The PDK used here is ASAP7 with modified .lib files: the timing, capacitance and power values were changed, while the .lef, .gds and wire RC files are unchanged. All results below are for the modified .lib, and differ from what the original PDK gives.

===== src/rtl/alu_issue_arbiter_if.sv =====
// Bundles the request bus, the shared-ALU ports and the result bus of alu_issue_arbiter.
// The master side is the environment (requesters, ALU, consumer); the slave side is the arbiter.
interface alu_issue_arbiter_if #(
  parameter int unsigned NUM_REQ = 4,
  parameter int unsigned ID_W    = 2
);
  logic [NUM_REQ-1:0]    req_valid;
  logic [NUM_REQ-1:0]    req_ready;
  logic [4*NUM_REQ-1:0]  req_op;
  logic [32*NUM_REQ-1:0] req_a;
  logic [32*NUM_REQ-1:0] req_b;

  logic [3:0]            alu_op;
  logic [31:0]           alu_a;
  logic [31:0]           alu_b;
  logic [31:0]           alu_out;

  logic                  res_valid;
  logic                  res_ready;
  logic [31:0]           res_data;
  logic [ID_W-1:0]       res_id;
  logic                  res_err;
  logic                  busy;

  modport master (
    output req_valid, req_op, req_a, req_b,
    input  req_ready,
    input  alu_op, alu_a, alu_b,
    output alu_out,
    input  res_valid, res_data, res_id, res_err, busy,
    output res_ready
  );

  modport slave (
    input  req_valid, req_op, req_a, req_b,
    output req_ready,
    output alu_op, alu_a, alu_b,
    input  alu_out,
    output res_valid, res_data, res_id, res_err, busy,
    input  res_ready
  );
endinterface


===== src/rtl/alu_issue_arbiter.sv =====
// Round-robin issue of NUM_REQ requesters into one shared combinational ALU, with a
// registered issue stage (S1) and a tagged result stage (S2) behind a valid/ready port.
module alu_issue_arbiter #(
  parameter int unsigned NUM_REQ = 4,
  parameter int unsigned ID_W    = 2
) (
  input logic                 clk,
  input logic                 rst,
  alu_issue_arbiter_if.slave  bus
);

  // Issue stage
  logic            s1_v;
  logic [3:0]      s1_op;
  logic [31:0]     s1_a;
  logic [31:0]     s1_b;
  logic [ID_W-1:0] s1_id;

  // Result stage
  logic            s2_v;
  logic [31:0]     s2_data;
  logic [ID_W-1:0] s2_id;
  logic            s2_err;

  logic [ID_W-1:0] rr_ptr;
  logic [ID_W-1:0] rr_ptr_d;

  logic            s2_adv;
  logic            s1_adv;
  logic            accept;
  logic            found;
  logic [ID_W-1:0] grant;
  int unsigned     idx;
  int unsigned     gsel;

  logic [3:0]      sel_op;
  logic [31:0]     sel_a;
  logic [31:0]     sel_b;

  function automatic logic op_illegal(input logic [3:0] op);
    return !((op <= 4'h6) || (op == 4'h8) || (op == 4'h9));
  endfunction

  always_comb begin
    s2_adv = !s2_v || bus.res_ready;
    s1_adv = !s1_v || s2_adv;
    accept = s1_adv && (|bus.req_valid);
  end

  // First valid requester at or above rr_ptr, wrapping at NUM_REQ.
  always_comb begin
    grant = '0;
    found = 1'b0;
    idx   = 0;
    for (int unsigned k = 0; k < NUM_REQ; k++) begin
      idx = 32'(rr_ptr) + k;
      if (idx >= NUM_REQ) begin
        idx = idx - NUM_REQ;
      end
      if (!found && bus.req_valid[idx[ID_W-1:0]]) begin
        grant = idx[ID_W-1:0];
        found = 1'b1;
      end
    end
  end

  always_comb begin
    gsel   = 32'(grant);
    sel_op = bus.req_op[4*gsel +: 4];
    sel_a  = bus.req_a[32*gsel +: 32];
    sel_b  = bus.req_b[32*gsel +: 32];
  end

  always_comb begin
    bus.req_ready = '0;
    if (accept) begin
      bus.req_ready[grant] = 1'b1;
    end
  end

  always_comb begin
    rr_ptr_d = rr_ptr;
    if (accept) begin
      rr_ptr_d = (32'(grant) == NUM_REQ - 1) ? '0 : grant + 1'b1;
    end
  end

  always_ff @(posedge clk or posedge rst) begin
    if (rst) begin
      rr_ptr <= '0;
    end else begin
      rr_ptr <= rr_ptr_d;
    end
  end

  // S1 payload is only written on accept so the ALU inputs stay quiet while idle.
  always_ff @(posedge clk or posedge rst) begin
    if (rst) begin
      s1_v  <= 1'b0;
      s1_op <= '0;
      s1_a  <= '0;
      s1_b  <= '0;
      s1_id <= '0;
    end else if (accept) begin
      s1_v  <= 1'b1;
      s1_op <= sel_op;
      s1_a  <= sel_a;
      s1_b  <= sel_b;
      s1_id <= grant;
    end else if (s1_adv) begin
      s1_v  <= 1'b0;
    end
  end

  always_ff @(posedge clk or posedge rst) begin
    if (rst) begin
      s2_v    <= 1'b0;
      s2_data <= '0;
      s2_id   <= '0;
      s2_err  <= 1'b0;
    end else if (s1_v && s2_adv) begin
      s2_v    <= 1'b1;
      s2_data <= bus.alu_out;
      s2_id   <= s1_id;
      s2_err  <= op_illegal(s1_op);
    end else if (bus.res_ready) begin
      s2_v    <= 1'b0;
    end
  end

  always_comb begin
    bus.alu_op    = s1_op;
    bus.alu_a     = s1_a;
    bus.alu_b     = s1_b;
    bus.res_valid = s2_v;
    bus.res_data  = s2_data;
    bus.res_id    = s2_id;
    bus.res_err   = s2_err;
    bus.busy      = s1_v || s2_v;
  end

endmodule

===== src/flat_wrapper.sv =====
// flat-port wrapper written by rule: the top's interface ports become plain ports
module alu_issue_arbiter_flat 
#(
  parameter int unsigned NUM_REQ = 4,
  parameter int unsigned ID_W    = 2
)
  (clk, rst, bus_req_valid, bus_req_op, bus_req_a, bus_req_b, bus_req_ready, bus_alu_op, bus_alu_a, bus_alu_b, bus_alu_out, bus_res_valid, bus_res_data, bus_res_id, bus_res_err, bus_busy, bus_res_ready);
  alu_issue_arbiter_if #(.NUM_REQ(NUM_REQ), .ID_W(ID_W)) bus_i ();
  input logic clk;
  input logic rst;
  input wire logic [$bits(bus_i.req_valid)-1:0] bus_req_valid;
  input wire logic [$bits(bus_i.req_op)-1:0] bus_req_op;
  input wire logic [$bits(bus_i.req_a)-1:0] bus_req_a;
  input wire logic [$bits(bus_i.req_b)-1:0] bus_req_b;
  output wire logic [$bits(bus_i.req_ready)-1:0] bus_req_ready;
  output wire logic [$bits(bus_i.alu_op)-1:0] bus_alu_op;
  output wire logic [$bits(bus_i.alu_a)-1:0] bus_alu_a;
  output wire logic [$bits(bus_i.alu_b)-1:0] bus_alu_b;
  input wire logic [$bits(bus_i.alu_out)-1:0] bus_alu_out;
  output wire logic [$bits(bus_i.res_valid)-1:0] bus_res_valid;
  output wire logic [$bits(bus_i.res_data)-1:0] bus_res_data;
  output wire logic [$bits(bus_i.res_id)-1:0] bus_res_id;
  output wire logic [$bits(bus_i.res_err)-1:0] bus_res_err;
  output wire logic [$bits(bus_i.busy)-1:0] bus_busy;
  input wire logic [$bits(bus_i.res_ready)-1:0] bus_res_ready;
  assign bus_i.req_valid = bus_req_valid;
  assign bus_i.req_op = bus_req_op;
  assign bus_i.req_a = bus_req_a;
  assign bus_i.req_b = bus_req_b;
  assign bus_req_ready = bus_i.req_ready;
  assign bus_alu_op = bus_i.alu_op;
  assign bus_alu_a = bus_i.alu_a;
  assign bus_alu_b = bus_i.alu_b;
  assign bus_i.alu_out = bus_alu_out;
  assign bus_res_valid = bus_i.res_valid;
  assign bus_res_data = bus_i.res_data;
  assign bus_res_id = bus_i.res_id;
  assign bus_res_err = bus_i.res_err;
  assign bus_busy = bus_i.busy;
  assign bus_i.res_ready = bus_res_ready;
  alu_issue_arbiter #(.NUM_REQ(NUM_REQ), .ID_W(ID_W)) u_core (.clk(clk), .rst(rst), .bus(bus_i));
endmodule

===== config.mk =====
export PLATFORM = asap7
export DESIGN_NAME = alu_issue_arbiter_flat
export DESIGN_NICKNAME = d
export VERILOG_FILES = /design/src/rtl/alu_issue_arbiter_if.sv /design/src/rtl/alu_issue_arbiter.sv /design/src/flat_wrapper.sv
export SDC_FILE = /design/constraint.sdc
export NUM_CORES = 1
export LEC_CHECK = 0
export BUFFER_PORTS_ARGS = -buffer_cell BUFx2_ASAP7_75t_R
export CORE_MARGIN = 0.75
export CORE_UTILIZATION = 50
export CORNER = TC
export DETAILED_ROUTE_END_ITERATION = 6
export PLACE_DENSITY = 0.86
export SLEW_MARGIN = 10
export SYNTH_ARGS = -nofsm -noshare
export SYNTH_HDL_FRONTEND = slang
export SYNTH_SLANG_ARGS = --single-unit
export TC_NLDM_LIB_FILES = /design/modified/asap7sc7p5t_AO_RVT_TT_nldm_211120.lib /design/modified/asap7sc7p5t_INVBUF_RVT_TT_nldm_220122.lib /design/modified/asap7sc7p5t_OA_RVT_TT_nldm_211120.lib /design/modified/asap7sc7p5t_SIMPLE_RVT_TT_nldm_211120.lib /design/modified/asap7sc7p5t_SEQ_RVT_TT_nldm_220123.lib

===== constraint.sdc =====
# times in ps, capacitances in fF
create_clock -name clk -period 280 [get_ports clk]
set_input_delay 28 -clock clk [delete_from_list [all_inputs] [get_ports clk]]
set_output_delay 28 -clock clk [all_outputs]
set_load 0.5 [all_outputs]

===== asap7_excerpts/config.mk =====
# From asap7/config.mk (excerpt)
# The design's config.mk overrides what is set with ?=.
export DONT_USE_CELLS          = *x1p*_ASAP7* *xp*_ASAP7*
export DONT_USE_CELLS          += SDF* ICG*
export IO_PLACER_H             ?= M4
export IO_PLACER_V             ?= M5
export MIN_ROUTING_LAYER       ?= M2
export MIN_CLK_ROUTING_LAYER   ?= M4
export MAX_ROUTING_LAYER       ?= M7

===== asap7_excerpts/tech.lef =====
# From asap7/lef/asap7_tech_1x_201209.lef (excerpt)
LAYER M2
  TYPE ROUTING ;
  DIRECTION HORIZONTAL ;
  WIDTH 0.018 ;
  PITCH 0.045 0.036 ;
END M2
LAYER M3
  TYPE ROUTING ;
  DIRECTION VERTICAL ;
  PITCH 0.036 ;
  WIDTH 0.018 ;
END M3
LAYER M4
  TYPE ROUTING ;
  DIRECTION HORIZONTAL ;
  PITCH 0.048 ;
  WIDTH 0.024 ;
END M4
LAYER M5
  TYPE ROUTING ;
  DIRECTION VERTICAL ;
  PITCH 0.048 ;
  WIDTH 0.024 ;
END M5
LAYER M6
  TYPE ROUTING ;
  DIRECTION HORIZONTAL ;
  PITCH 0.064 ;
  WIDTH 0.032 ;
END M6
LAYER M7
  TYPE ROUTING ;
  DIRECTION VERTICAL ;
  PITCH 0.064 ;
  WIDTH 0.032 ;
  TYPE ROUTING ;
  DIRECTION VERTICAL ;
END M7
# From asap7/lef/asap7sc7p5t_28_R_1x_220121a.lef (excerpt)
SITE asap7sc7p5t
  CLASS CORE ;
  SIZE 0.054 BY 0.270 ;
END asap7sc7p5t

===== asap7_excerpts/setRC.tcl =====
# From asap7/setRC.tcl (excerpt)
# Resistance in kohm and capacitance in fF, per um of wire. Final timing uses extracted values instead.
set_layer_rc -layer M2 -resistance 4.62311E-02 -capacitance 1.84542E-01
set_layer_rc -layer M3 -resistance 3.63251E-02 -capacitance 1.53955E-01
set_layer_rc -layer M4 -resistance 2.03083E-02 -capacitance 1.89434E-01
set_layer_rc -layer M5 -resistance 1.93005E-02 -capacitance 1.71593E-01
set_layer_rc -layer M6 -resistance 1.18619E-02 -capacitance 1.76146E-01
set_layer_rc -layer M7 -resistance 1.25311E-02 -capacitance 1.47030E-01
set_wire_rc -signal -resistance 3.23151E-02 -capacitance 1.73323E-01
set_wire_rc -clock -resistance 5.13971E-02 -capacitance 1.44549E-01

===== asap7_excerpts/modified/cells.lib =====
/* modified .lib: these are not the original PDK's values */
/* Excerpt of the modified library that the flow read. It holds, for a selection of cell families,
   the type with the most instances after synthesis. Some cells of the worst setup path after
   synthesis are included. Delay tables are given for some arcs of that path, cut to the rows and
   columns near its slews and loads. Where several tables fit an arc's edges, the slowest sets its
   delay; tables that set no delay on this path are left out. Further tables are examples, with
   their first few index points only. All files have the units and conditions of the first. Other
   cells, attributes and tables are omitted. */
/* /design/modified/asap7sc7p5t_AO_RVT_TT_nldm_211120.lib (modified) */
library (asap7sc7p5t_AO_RVT_TT_nldm_211120) {
  delay_model : table_lookup;
  capacitive_load_unit (1,ff);
  leakage_power_unit : "1pW";
  time_unit : "1ps";
  voltage_unit : "1V";
  nom_voltage : 0.7;
  lu_table_template (delay_template_7x7_x1) {
    variable_1 : input_net_transition;
    variable_2 : total_output_net_capacitance;
  }
  power_lut_template (power_template_7x7_x1) {
    variable_1 : input_transition_time;
    variable_2 : total_output_net_capacitance;
  }
  cell (AO221x1_ASAP7_75t_R) {
    area : 0.1458;
    leakage_power () {
      value : 83.5704;
    }
    pin (Y) {
      direction : output;
      function : "(A1 * A2) + (B1 * B2) + (C)";
      timing () {
        related_pin : "A1";
        timing_sense : positive_unate;
        timing_type : combinational;
        cell_rise (delay_template_7x7_x1) {
          index_1 ("5, 10, 20");
          index_2 ("0.72, 1.44");
          values ( \
            "22.4559, 25.7932", \
            "23.7195, 27.0539", \
            "26.5811, 29.9232" \
          );
        }
      }
      internal_power () {
        related_pin : "C";
        when : "(!A1 * !A2 * !B1 * !B2)";
        rise_power (power_template_7x7_x1) {
          index_1 ("5, 10, 20");
          index_2 ("0.72, 1.44");
          values ( \
            "0.0911024, 0.0947655", \
            "0.0889136, 0.0924195", \
            "0.084656, 0.0871452" \
          );
        }
      }
    }
    pin (A1) {
      direction : input;
      capacitance : 0.391685;
    }
    pin (A2) {
      direction : input;
      capacitance : 0.363213;
    }
    pin (B1) {
      direction : input;
      capacitance : 0.429804;
    }
    pin (B2) {
      direction : input;
      capacitance : 0.402512;
    }
    pin (C) {
      direction : input;
      capacitance : 0.399776;
    }
  }
}
/* /design/modified/asap7sc7p5t_INVBUF_RVT_TT_nldm_220122.lib (modified) */
library (asap7sc7p5t_INVBUF_RVT_TT_nldm_211120) {
  lu_table_template (delay_template_7x7_x1) {
    variable_1 : input_net_transition;
    variable_2 : total_output_net_capacitance;
  }
  cell (BUFx2_ASAP7_75t_R) {
    area : 0.0729;
    leakage_power () {
      value : 137.79;
    }
    pin (Y) {
      direction : output;
      function : "A";
    }
    pin (A) {
      direction : input;
      capacitance : 0.448794;
    }
  }
  cell (BUFx6f_ASAP7_75t_R) {
    area : 0.1458;
    pin (Y) {
      direction : output;
      function : "A";
      timing () {
        related_pin : "A";
        timing_sense : positive_unate;
        timing_type : combinational;
        cell_fall (delay_template_7x7_x1) {
          index_1 ("5, 10, 20, 40, 80");
          index_2 ("2.88, 5.76, 11.52");
          values ( \
            "15.8558, 18.1043, 21.8641", \
            "17.6858, 19.9362, 23.7036", \
            "21.2604, 23.4789, 27.2467", \
            "27.2737, 29.6023, 33.501", \
            "35.5785, 38.1133, 42.1747" \
          );
        }
      }
    }
    pin (A) {
      direction : input;
      capacitance : 1.01041;
    }
  }
  cell (INVx1_ASAP7_75t_R) {
    area : 0.04374;
    leakage_power () {
      value : 37.3459;
    }
    pin (Y) {
      direction : output;
      function : "!A";
      timing () {
        related_pin : "A";
        timing_sense : negative_unate;
        timing_type : combinational;
        cell_rise (delay_template_7x7_x1) {
          index_1 ("5, 10");
          index_2 ("0.72, 1.44, 2.88");
          values ( \
            "3.79893, 5.41269, 8.56653", \
            "4.78465, 6.38875, 9.5221" \
          );
        }
      }
    }
    pin (A) {
      direction : input;
      capacitance : 0.545537;
    }
  }
}
/* /design/modified/asap7sc7p5t_OA_RVT_TT_nldm_211120.lib (modified) */
library (asap7sc7p5t_OA_RVT_TT_nldm_211120) {
  lu_table_template (delay_template_7x7_x1) {
    variable_1 : input_net_transition;
    variable_2 : total_output_net_capacitance;
  }
  power_lut_template (power_template_7x7_x1) {
    variable_1 : input_transition_time;
    variable_2 : total_output_net_capacitance;
  }
  cell (OA21x2_ASAP7_75t_R) {
    area : 0.10206;
    leakage_power () {
      value : 120.919;
    }
    pin (Y) {
      direction : output;
      function : "(A1 * B) + (A2 * B)";
      timing () {
        related_pin : "A2";
        timing_sense : positive_unate;
        timing_type : combinational;
        cell_fall (delay_template_7x7_x1) {
          index_1 ("5, 10");
          index_2 ("1.44, 2.88, 5.76");
          values ( \
            "13.5373, 15.5057, 18.7776", \
            "14.3143, 16.2891, 19.5528" \
          );
        }
      }
      internal_power () {
        related_pin : "B";
        when : "(!A1 * A2)";
        rise_power (power_template_7x7_x1) {
          index_1 ("5, 10");
          index_2 ("1.44, 2.88");
          values ( \
            "0.154469, 0.161933", \
            "0.151176, 0.158415" \
          );
        }
      }
    }
    pin (A1) {
      direction : input;
      capacitance : 0.427107;
    }
    pin (A2) {
      direction : input;
      capacitance : 0.450366;
    }
    pin (B) {
      direction : input;
      capacitance : 0.440944;
    }
  }
  cell (OA22x2_ASAP7_75t_R) {
    area : 0.1458;
    pin (Y) {
      direction : output;
      function : "(A1 * B1) + (A1 * B2) + (A2 * B1) + (A2 * B2)";
      timing () {
        related_pin : "B1";
        timing_sense : positive_unate;
        timing_type : combinational;
        when : "(A1 * A2 * !B2)";
        cell_fall (delay_template_7x7_x1) {
          index_1 ("5, 10");
          index_2 ("1.44, 2.88, 5.76");
          values ( \
            "14.8332, 16.8274, 20.1114", \
            "15.5862, 17.5983, 20.8838" \
          );
        }
      }
    }
    pin (A1) {
      direction : input;
      capacitance : 0.421371;
    }
    pin (A2) {
      direction : input;
      capacitance : 0.451115;
    }
    pin (B1) {
      direction : input;
      capacitance : 0.385117;
    }
    pin (B2) {
      direction : input;
      capacitance : 0.427087;
    }
  }
  cell (OA31x2_ASAP7_75t_R) {
    area : 0.2187;
    pin (Y) {
      direction : output;
      function : "(A1 * B1) + (A2 * B1) + (A3 * B1)";
      timing () {
        related_pin : "A3";
        timing_sense : positive_unate;
        timing_type : combinational;
        cell_fall (delay_template_7x7_x1) {
          index_1 ("5, 10, 20");
          index_2 ("1.44, 2.88");
          values ( \
            "13.5124, 15.5283", \
            "14.2075, 16.2299", \
            "15.8293, 17.8423" \
          );
        }
      }
    }
    pin (A1) {
      direction : input;
      capacitance : 0.678952;
    }
    pin (A2) {
      direction : input;
      capacitance : 0.682464;
    }
    pin (A3) {
      direction : input;
      capacitance : 0.819003;
    }
    pin (B1) {
      direction : input;
      capacitance : 0.386386;
    }
  }
}
/* /design/modified/asap7sc7p5t_SIMPLE_RVT_TT_nldm_211120.lib (modified) */
library (asap7sc7p5t_SIMPLE_RVT_TT_nldm_211120) {
  lu_table_template (delay_template_7x7_x1) {
    variable_1 : input_net_transition;
    variable_2 : total_output_net_capacitance;
  }
  cell (AND2x2_ASAP7_75t_R) {
    area : 0.08748;
    leakage_power () {
      value : 176.747;
    }
    pin (Y) {
      direction : output;
      function : "(A * B)";
      timing () {
        related_pin : "A";
        timing_sense : positive_unate;
        timing_type : combinational;
        cell_fall (delay_template_7x7_x1) {
          index_1 ("10, 20");
          index_2 ("1.44, 2.88, 5.76");
          values ( \
            "20.856, 23.9556, 28.9874", \
            "24.4028, 27.3902, 32.4562" \
          );
        }
      }
    }
    pin (A) {
      direction : input;
      capacitance : 0.43016;
    }
    pin (B) {
      direction : input;
      capacitance : 0.468427;
    }
  }
  cell (NAND2x1_ASAP7_75t_R) {
    area : 0.08748;
    leakage_power () {
      value : 98.5343;
    }
    pin (Y) {
      direction : output;
      function : "(!A) + (!B)";
      timing () {
        related_pin : "A";
        timing_sense : negative_unate;
        timing_type : combinational;
        cell_rise (delay_template_7x7_x1) {
          index_1 ("5, 10, 20");
          index_2 ("0.72, 1.44, 2.88");
          values ( \
            "8.92431, 11.4735, 16.4456", \
            "10.3995, 13.0324, 17.9879", \
            "13.5456, 16.1289, 21.1458" \
          );
        }
      }
    }
    pin (A) {
      direction : input;
      capacitance : 0.980281;
    }
    pin (B) {
      direction : input;
      capacitance : 0.980428;
    }
  }
  cell (NOR2x1_ASAP7_75t_R) {
    area : 0.08748;
    leakage_power () {
      value : 75.4978;
    }
    pin (Y) {
      direction : output;
      function : "(!A * !B)";
      timing () {
        related_pin : "A";
        timing_sense : negative_unate;
        timing_type : combinational;
        cell_rise (delay_template_7x7_x1) {
          index_1 ("5, 10");
          index_2 ("0.72, 1.44");
          values ( \
            "7.02708, 9.15136", \
            "8.16553, 10.3066" \
          );
        }
      }
    }
    pin (A) {
      direction : input;
      capacitance : 1.12152;
    }
    pin (B) {
      direction : input;
      capacitance : 1.13924;
    }
  }
  cell (OR3x1_ASAP7_75t_R) {
    area : 0.08748;
    leakage_power () {
      value : 77.0535;
    }
    pin (Y) {
      direction : output;
      function : "(A) + (B) + (C)";
      timing () {
        related_pin : "B";
        timing_sense : positive_unate;
        timing_type : combinational;
        cell_fall (delay_template_7x7_x1) {
          index_1 ("5, 10, 20");
          index_2 ("2.88, 5.76");
          values ( \
            "33.6218, 42.9901", \
            "34.6655, 44.0321", \
            "36.8437, 46.2117" \
          );
        }
      }
    }
    pin (A) {
      direction : input;
      capacitance : 0.65066;
    }
    pin (B) {
      direction : input;
      capacitance : 0.608368;
    }
    pin (C) {
      direction : input;
      capacitance : 0.608683;
    }
  }
  cell (TIEHIx1_ASAP7_75t_R) {
    area : 0.04374;
    leakage_power () {
      value : 0.640088;
    }
    pin (H) {
      direction : output;
      function : "1";
    }
  }
}
/* /design/modified/asap7sc7p5t_SEQ_RVT_TT_nldm_220123.lib (modified) */
library (asap7sc7p5t_SEQ_RVT_TT_nldm_220123) {
  lu_table_template (delay_template_7x7) {
    variable_1 : input_net_transition;
    variable_2 : total_output_net_capacitance;
  }
  power_lut_template (passive_power_template_7x1) {
    variable_1 : input_transition_time;
  }
  cell (DFFASRHQNx1_ASAP7_75t_R) {
    area : 0.37908;
    leakage_power () {
      value : 230.844;
    }
    pin (QN) {
      direction : output;
      function : "IQN";
      timing () {
        related_pin : "CLK";
        timing_sense : non_unate;
        timing_type : rising_edge;
        cell_fall (delay_template_7x7) {
          index_1 ("5, 10");
          index_2 ("0.72, 1.44, 2.88, 5.76");
          values ( \
            "38.7141, 43.0184, 49.7399, 59.6775", \
            "39.9806, 44.2948, 51.0196, 60.9571" \
          );
        }
      }
    }
    pin (CLK) {
      direction : input;
      capacitance : 0.527705;
      internal_power () {
        when : "(!D * !RESETN * !SETN * !QN)";
        rise_power (passive_power_template_7x1) {
          index_1 ("5, 10");
          values ( \
            "0.202931, 0.200722" \
          );
        }
      }
    }
    pin (D) {
      direction : input;
      capacitance : 0.640314;
    }
    pin (RESETN) {
      direction : input;
      capacitance : 0.843361;
    }
    pin (SETN) {
      direction : input;
      capacitance : 1.23057;
    }
    ff (IQN,IQNN) {
      clear : "!SETN";
      clocked_on : "CLK";
      next_state : "!D";
      preset : "!RESETN";
    }
  }
}

(results with the modified .lib)
======== Use of the excerpt's cells after synthesis ========
cells by type
  cell type         number  total area (um2)
  BUFx2             122     8.894
  INVx1             115     5.030
  OA21x2            110     11.227
  DFFASRHQNx1       109     41.320
  AO221x1           69      10.060
  OA31x2            68      14.872
  OA22x2            68      9.914
  NAND2x1           36      3.149
  BUFx6f            23      3.353
  AND2x2            9       0.787
  OR3x1             7       0.612
  NOR2x1            5       0.437
  TIEHIx1           1       0.044
  other types (11)  107     12.101
  all cells         849     121.801

======== Slew, load and delay along the worst setup path after synthesis ========
No wires, ideal clock.
launch
  kind .................................... register to register
  clock arrival at the launching flip-flop .. 0.0 ps
arcs
  cell type    pins       edge in and out  slew at the input (ps)  load capacitance (fF)  arc delay (ps)  output arrival (ps)
  DFFASRHQNx1  CLK -> QN  rise -> fall     0.0                     2.55                   46.9            46.9
  BUFx6f       A -> Y     fall -> fall     26.5                    5.49                   25.3            72.2
  AND2x2       A -> Y     fall -> fall     11.4                    0.61                   19.6            91.7
  OR3x1        B -> Y     fall -> fall     7.1                     3.13                   34.9            126.6
  BUFx6f       A -> Y     fall -> fall     25.2                    10.48                  28.2            154.8
  BUFx12f      A -> Y     fall -> fall     16.9                    8.18                   21.5            176.3
  OA31x2       A3 -> Y    fall -> fall     10.2                    0.45                   12.8            189.1
  OA21x2       A2 -> Y    fall -> fall     5.7                     0.39                   12.2            201.3
  OA22x2       B1 -> Y    fall -> fall     4.5                     1.01                   14.2            215.5
  BUFx6f       A -> Y     fall -> fall     6.0                     0.64                   14.5            230.0
at the end point
  data arrival time ....................... 230.0 ps
  data required time ...................... 274.5 ps
  setup slack ............................. 44.5 ps

(results with the modified .lib)
==> flow_summary.toml <==
[critical_path]
crit_type = "reg -> out"
reg2reg_depth = 8
cp_max_fo = 4
path_buf_inv = 3
reg2reg_slack_ps = 5
end_kind = "primary output"
cp_top_family = "flip-flops"
rr_startpoint = "u_core.bus.res_valid"
crit_required_ps = 252
critPathArrivalTime_ps = 259
crit_top_cell = "BUFx3"
r2r_end = "u_core.bus.alu_b[16]"
slowest_delay_ps = 57
crit_chain = "BUFx3 -> AND2x2 -> OA21x2 -> AO221x1 -> OR3x1 -> INVx1 -> BUFx3"
startpoint_type = "register"
slowest_stage = "DFFASRHQNx1"

[die]
pin_count = 420
start_util = 0.509
row_count = 57
die-area_sq_um = 293
die_h_microns = 17.1
die_w_microns = 17.1
core_area_sq_um = 239

[timing]
layout_min_cycle_time_ps = 287
max_slew_margin = 0.567
fin_crit_sh = 1.02
setup_viol = 2
skew_ps = 4.94
worstMarginPinSlew_ps = 139
slew_viol_final = 0
grt_setup_unrepaired = "yes"
max_freq_ghz = 3.49
finalSetupTns_ps = -6.87
worst_slack_ps = -6.71
hold_violations = 0

[run_status]
status = "finished with violations"
violations = "setup timing"

[power]
powerDensity_nw_per_um2 = 9060
max-vdd-ir-drop_uv = 3410
p_leak_nw = 110

[flow_run]
cap_violations = 0

[cells_and_area]
fill_cells = 1016
layout.nets = 1881
final_common_cell = "BUFx2"
syn2layout_area_growth_pct = 44.8
layout.cells.most_common_list = "710 x BUFx2, 114 x INVx1, 110 x OA21x2, 109 x DFFASRHQNx1, 109 x TIEHIx1"
final_core_util = 0.737
drive_above_1_share = 0.704
antennaDiodeCount = 0

[logic_synthesis]
yosys_warnings = 1
avgSynthCellArea_sq_um = 0.143
synth_cells = 849
yosysTopAreaCell = "DFFASRHQNx1"
synth_area_sq_um = 122
ys_seq_area_frac = 0.339
synth-seq-cells = 109
synth_area_leaders = "DFFASRHQNx1 34%, OA31x2 12%, OA21x2 9.2%, AO221x1 8.3%, OA22x2 8.1%"
post-synth-top-area-fraction = 0.339
yosysUniqueCellTypes = 24

[global_routing]
grt_max_degree = 59
grt_pass1_wl_microns = 6250
gr-total-overflow = 0
grt_usage = 0.166
grt_pass1_vias = 11926

[clocking]
cts_made_buffers = 9
clk_latency_ps = 69
tritoncts = "built"
clk_pin_slew_ps = 38
h-tree-depth = 3
root_buffer = "BUFx4"
cts.path.max_buffers = 2
clock-sinks = 109

[drt]
routed_wl_microns = 4140
viasPerCell = 7.34
vias = 12400
first_pass_iters = 4
ant_nets = 0
drt-wirelength-per-cell_microns = 2.45
drc = 0
drt-initial-drc-count = 337

[placement]
portBuffers = 419
gp_congestion = 0.603
place_ws_ps = 45.2
dp_hpwl_microns = 2670

[hold_path]
hold_path_depth = 4
min_to = "u_core.bus.res_data[31]"
hold_path_class = "in -> reg"
min_from = "bus_alu_out[31]"
-- repair_timing --
item,4_1_cts,5_1_grt
cloned,1,0
endpoints found under the hold margin,131,13
setup buffers,10,7
resized for setup,5,10
hold buffers,279,15
endpoints found under the setup margin,4,53
pin swaps,6,3
-- per-stage QoR --
step / total power [mW] / hold WS (ps) / instance area (sq um) / instances
finish: 1.60 / 3.80 / 176 / 1689
CTS: 1.56 / -8.20 / 174 / 1667
global route: 1.65 / 0.273 / 176 / 1689
detailed placement: 1.16 / 43.3 / 150 / 1361
floorplan: 1.05 / 24.4 / 127 / 957
global placement: 1.15 / 43.2 / 150 / 1361
-- metal layers --
| metal | wire length, microns | part of all wire | global-route usage | vias up |
|---|---|---|---|---|
| M2 | 1170 | 0.28 | 0.337 | 6420 |
| M5 | 226 | 0.055 | 0.0588 | 2 |
| M4 | 732 | 0.18 | 0.0757 | 243 |
| M1 | - | - | - | 4371 |
| M3 | 2010 | 0.49 | 0.343 | 1364 |
| M6 | 0 | 0 | 0 | 0 |
| M7 | 0 | 0 | 0 | - |
-- cells in the mapped netlist (all sizes together) --
cell type / n
AND2: 9
OA211: 70
OA31: 68
AOI221: 1
AO32: 1
TIEHI: 1
OR3: 7
INV: 115
DFFASRHQN: 109
AO21: 9
BUF: 161
OAI21: 3
AOI21: 2
OA22: 68
AO221: 69
AND3: 4
NOR2: 5
OA21: 110
NAND2: 36
AO22: 1
-- area by class of cell --
type                       count  area (sq um)  area share
multi-input combinational    464          61.6       0.349
timing repair buffer         762          57.3       0.325
sequential                   109          41.3       0.234
inverter                     115          5.04      0.0286
tie                          109          4.77      0.0270
tap                          114          3.32      0.0188
clock inverter                 7          2.08      0.0118
clock buffer                   9         0.919     0.00521
-- worst reg2reg max path: cells and delay by family, from the launching register on --
kind                   cells  stage delay, ps
buffers and inverters      4              91
DFF                        1              55
and+or+nand+nor            1              36
AOI/OAI and AO/OA          3              82
-- worst max-delay path by stage --
stage / startpoint / end / slack (ps) / cells past startpoint
floorplan: u_core.rr_ptr[1] / u_core.bus.alu_a[0] / 45 / 9
global placement: u_core.rr_ptr[1] / bus_req_ready[1] / 48 / 6
detailed placement: u_core.rr_ptr[1] / u_core.bus.alu_a[8] / 45 / 5
CTS: u_core.rr_ptr[1] / bus_req_ready[1] / -4 / 6
global route: u_core.rr_ptr[1] / bus_req_ready[1] / -16 / 7
finish: u_core.rr_ptr[1] / bus_req_ready[1] / -7 / 7
-- state kept, by name (all words and copies together), names as in the netlist --
name,count
u_core.s1_v,1
u_core.bus.res_data,32
u_core.bus.res_valid,1
u_core.rr_ptr,2
u_core.bus.alu_a,32
u_core.bus.alu_b,32
u_core.bus.res_id,2
u_core.bus.alu_op,4
u_core.bus.res_err,1
u_core.s1_id,2
-- report_power, final --
part           internal (mW)  total, mW  leakage [nW]  switching [mW]
clock                 0.0658      0.266          2.01           0.200
combinational          0.506      0.892          92.1           0.387
sequential             0.404      0.440          16.1          0.0357
-- cells by family after synthesis --
family	count (synthesis)	synth area share
buffers and inverters	276	0.156
DFF	109	0.339
and+or+nand+nor	61	0.0439
other	1	0.000359
AOI/OAI and AO/OA	402	0.460
Note: power is estimated with default switching activity, not from simulation.
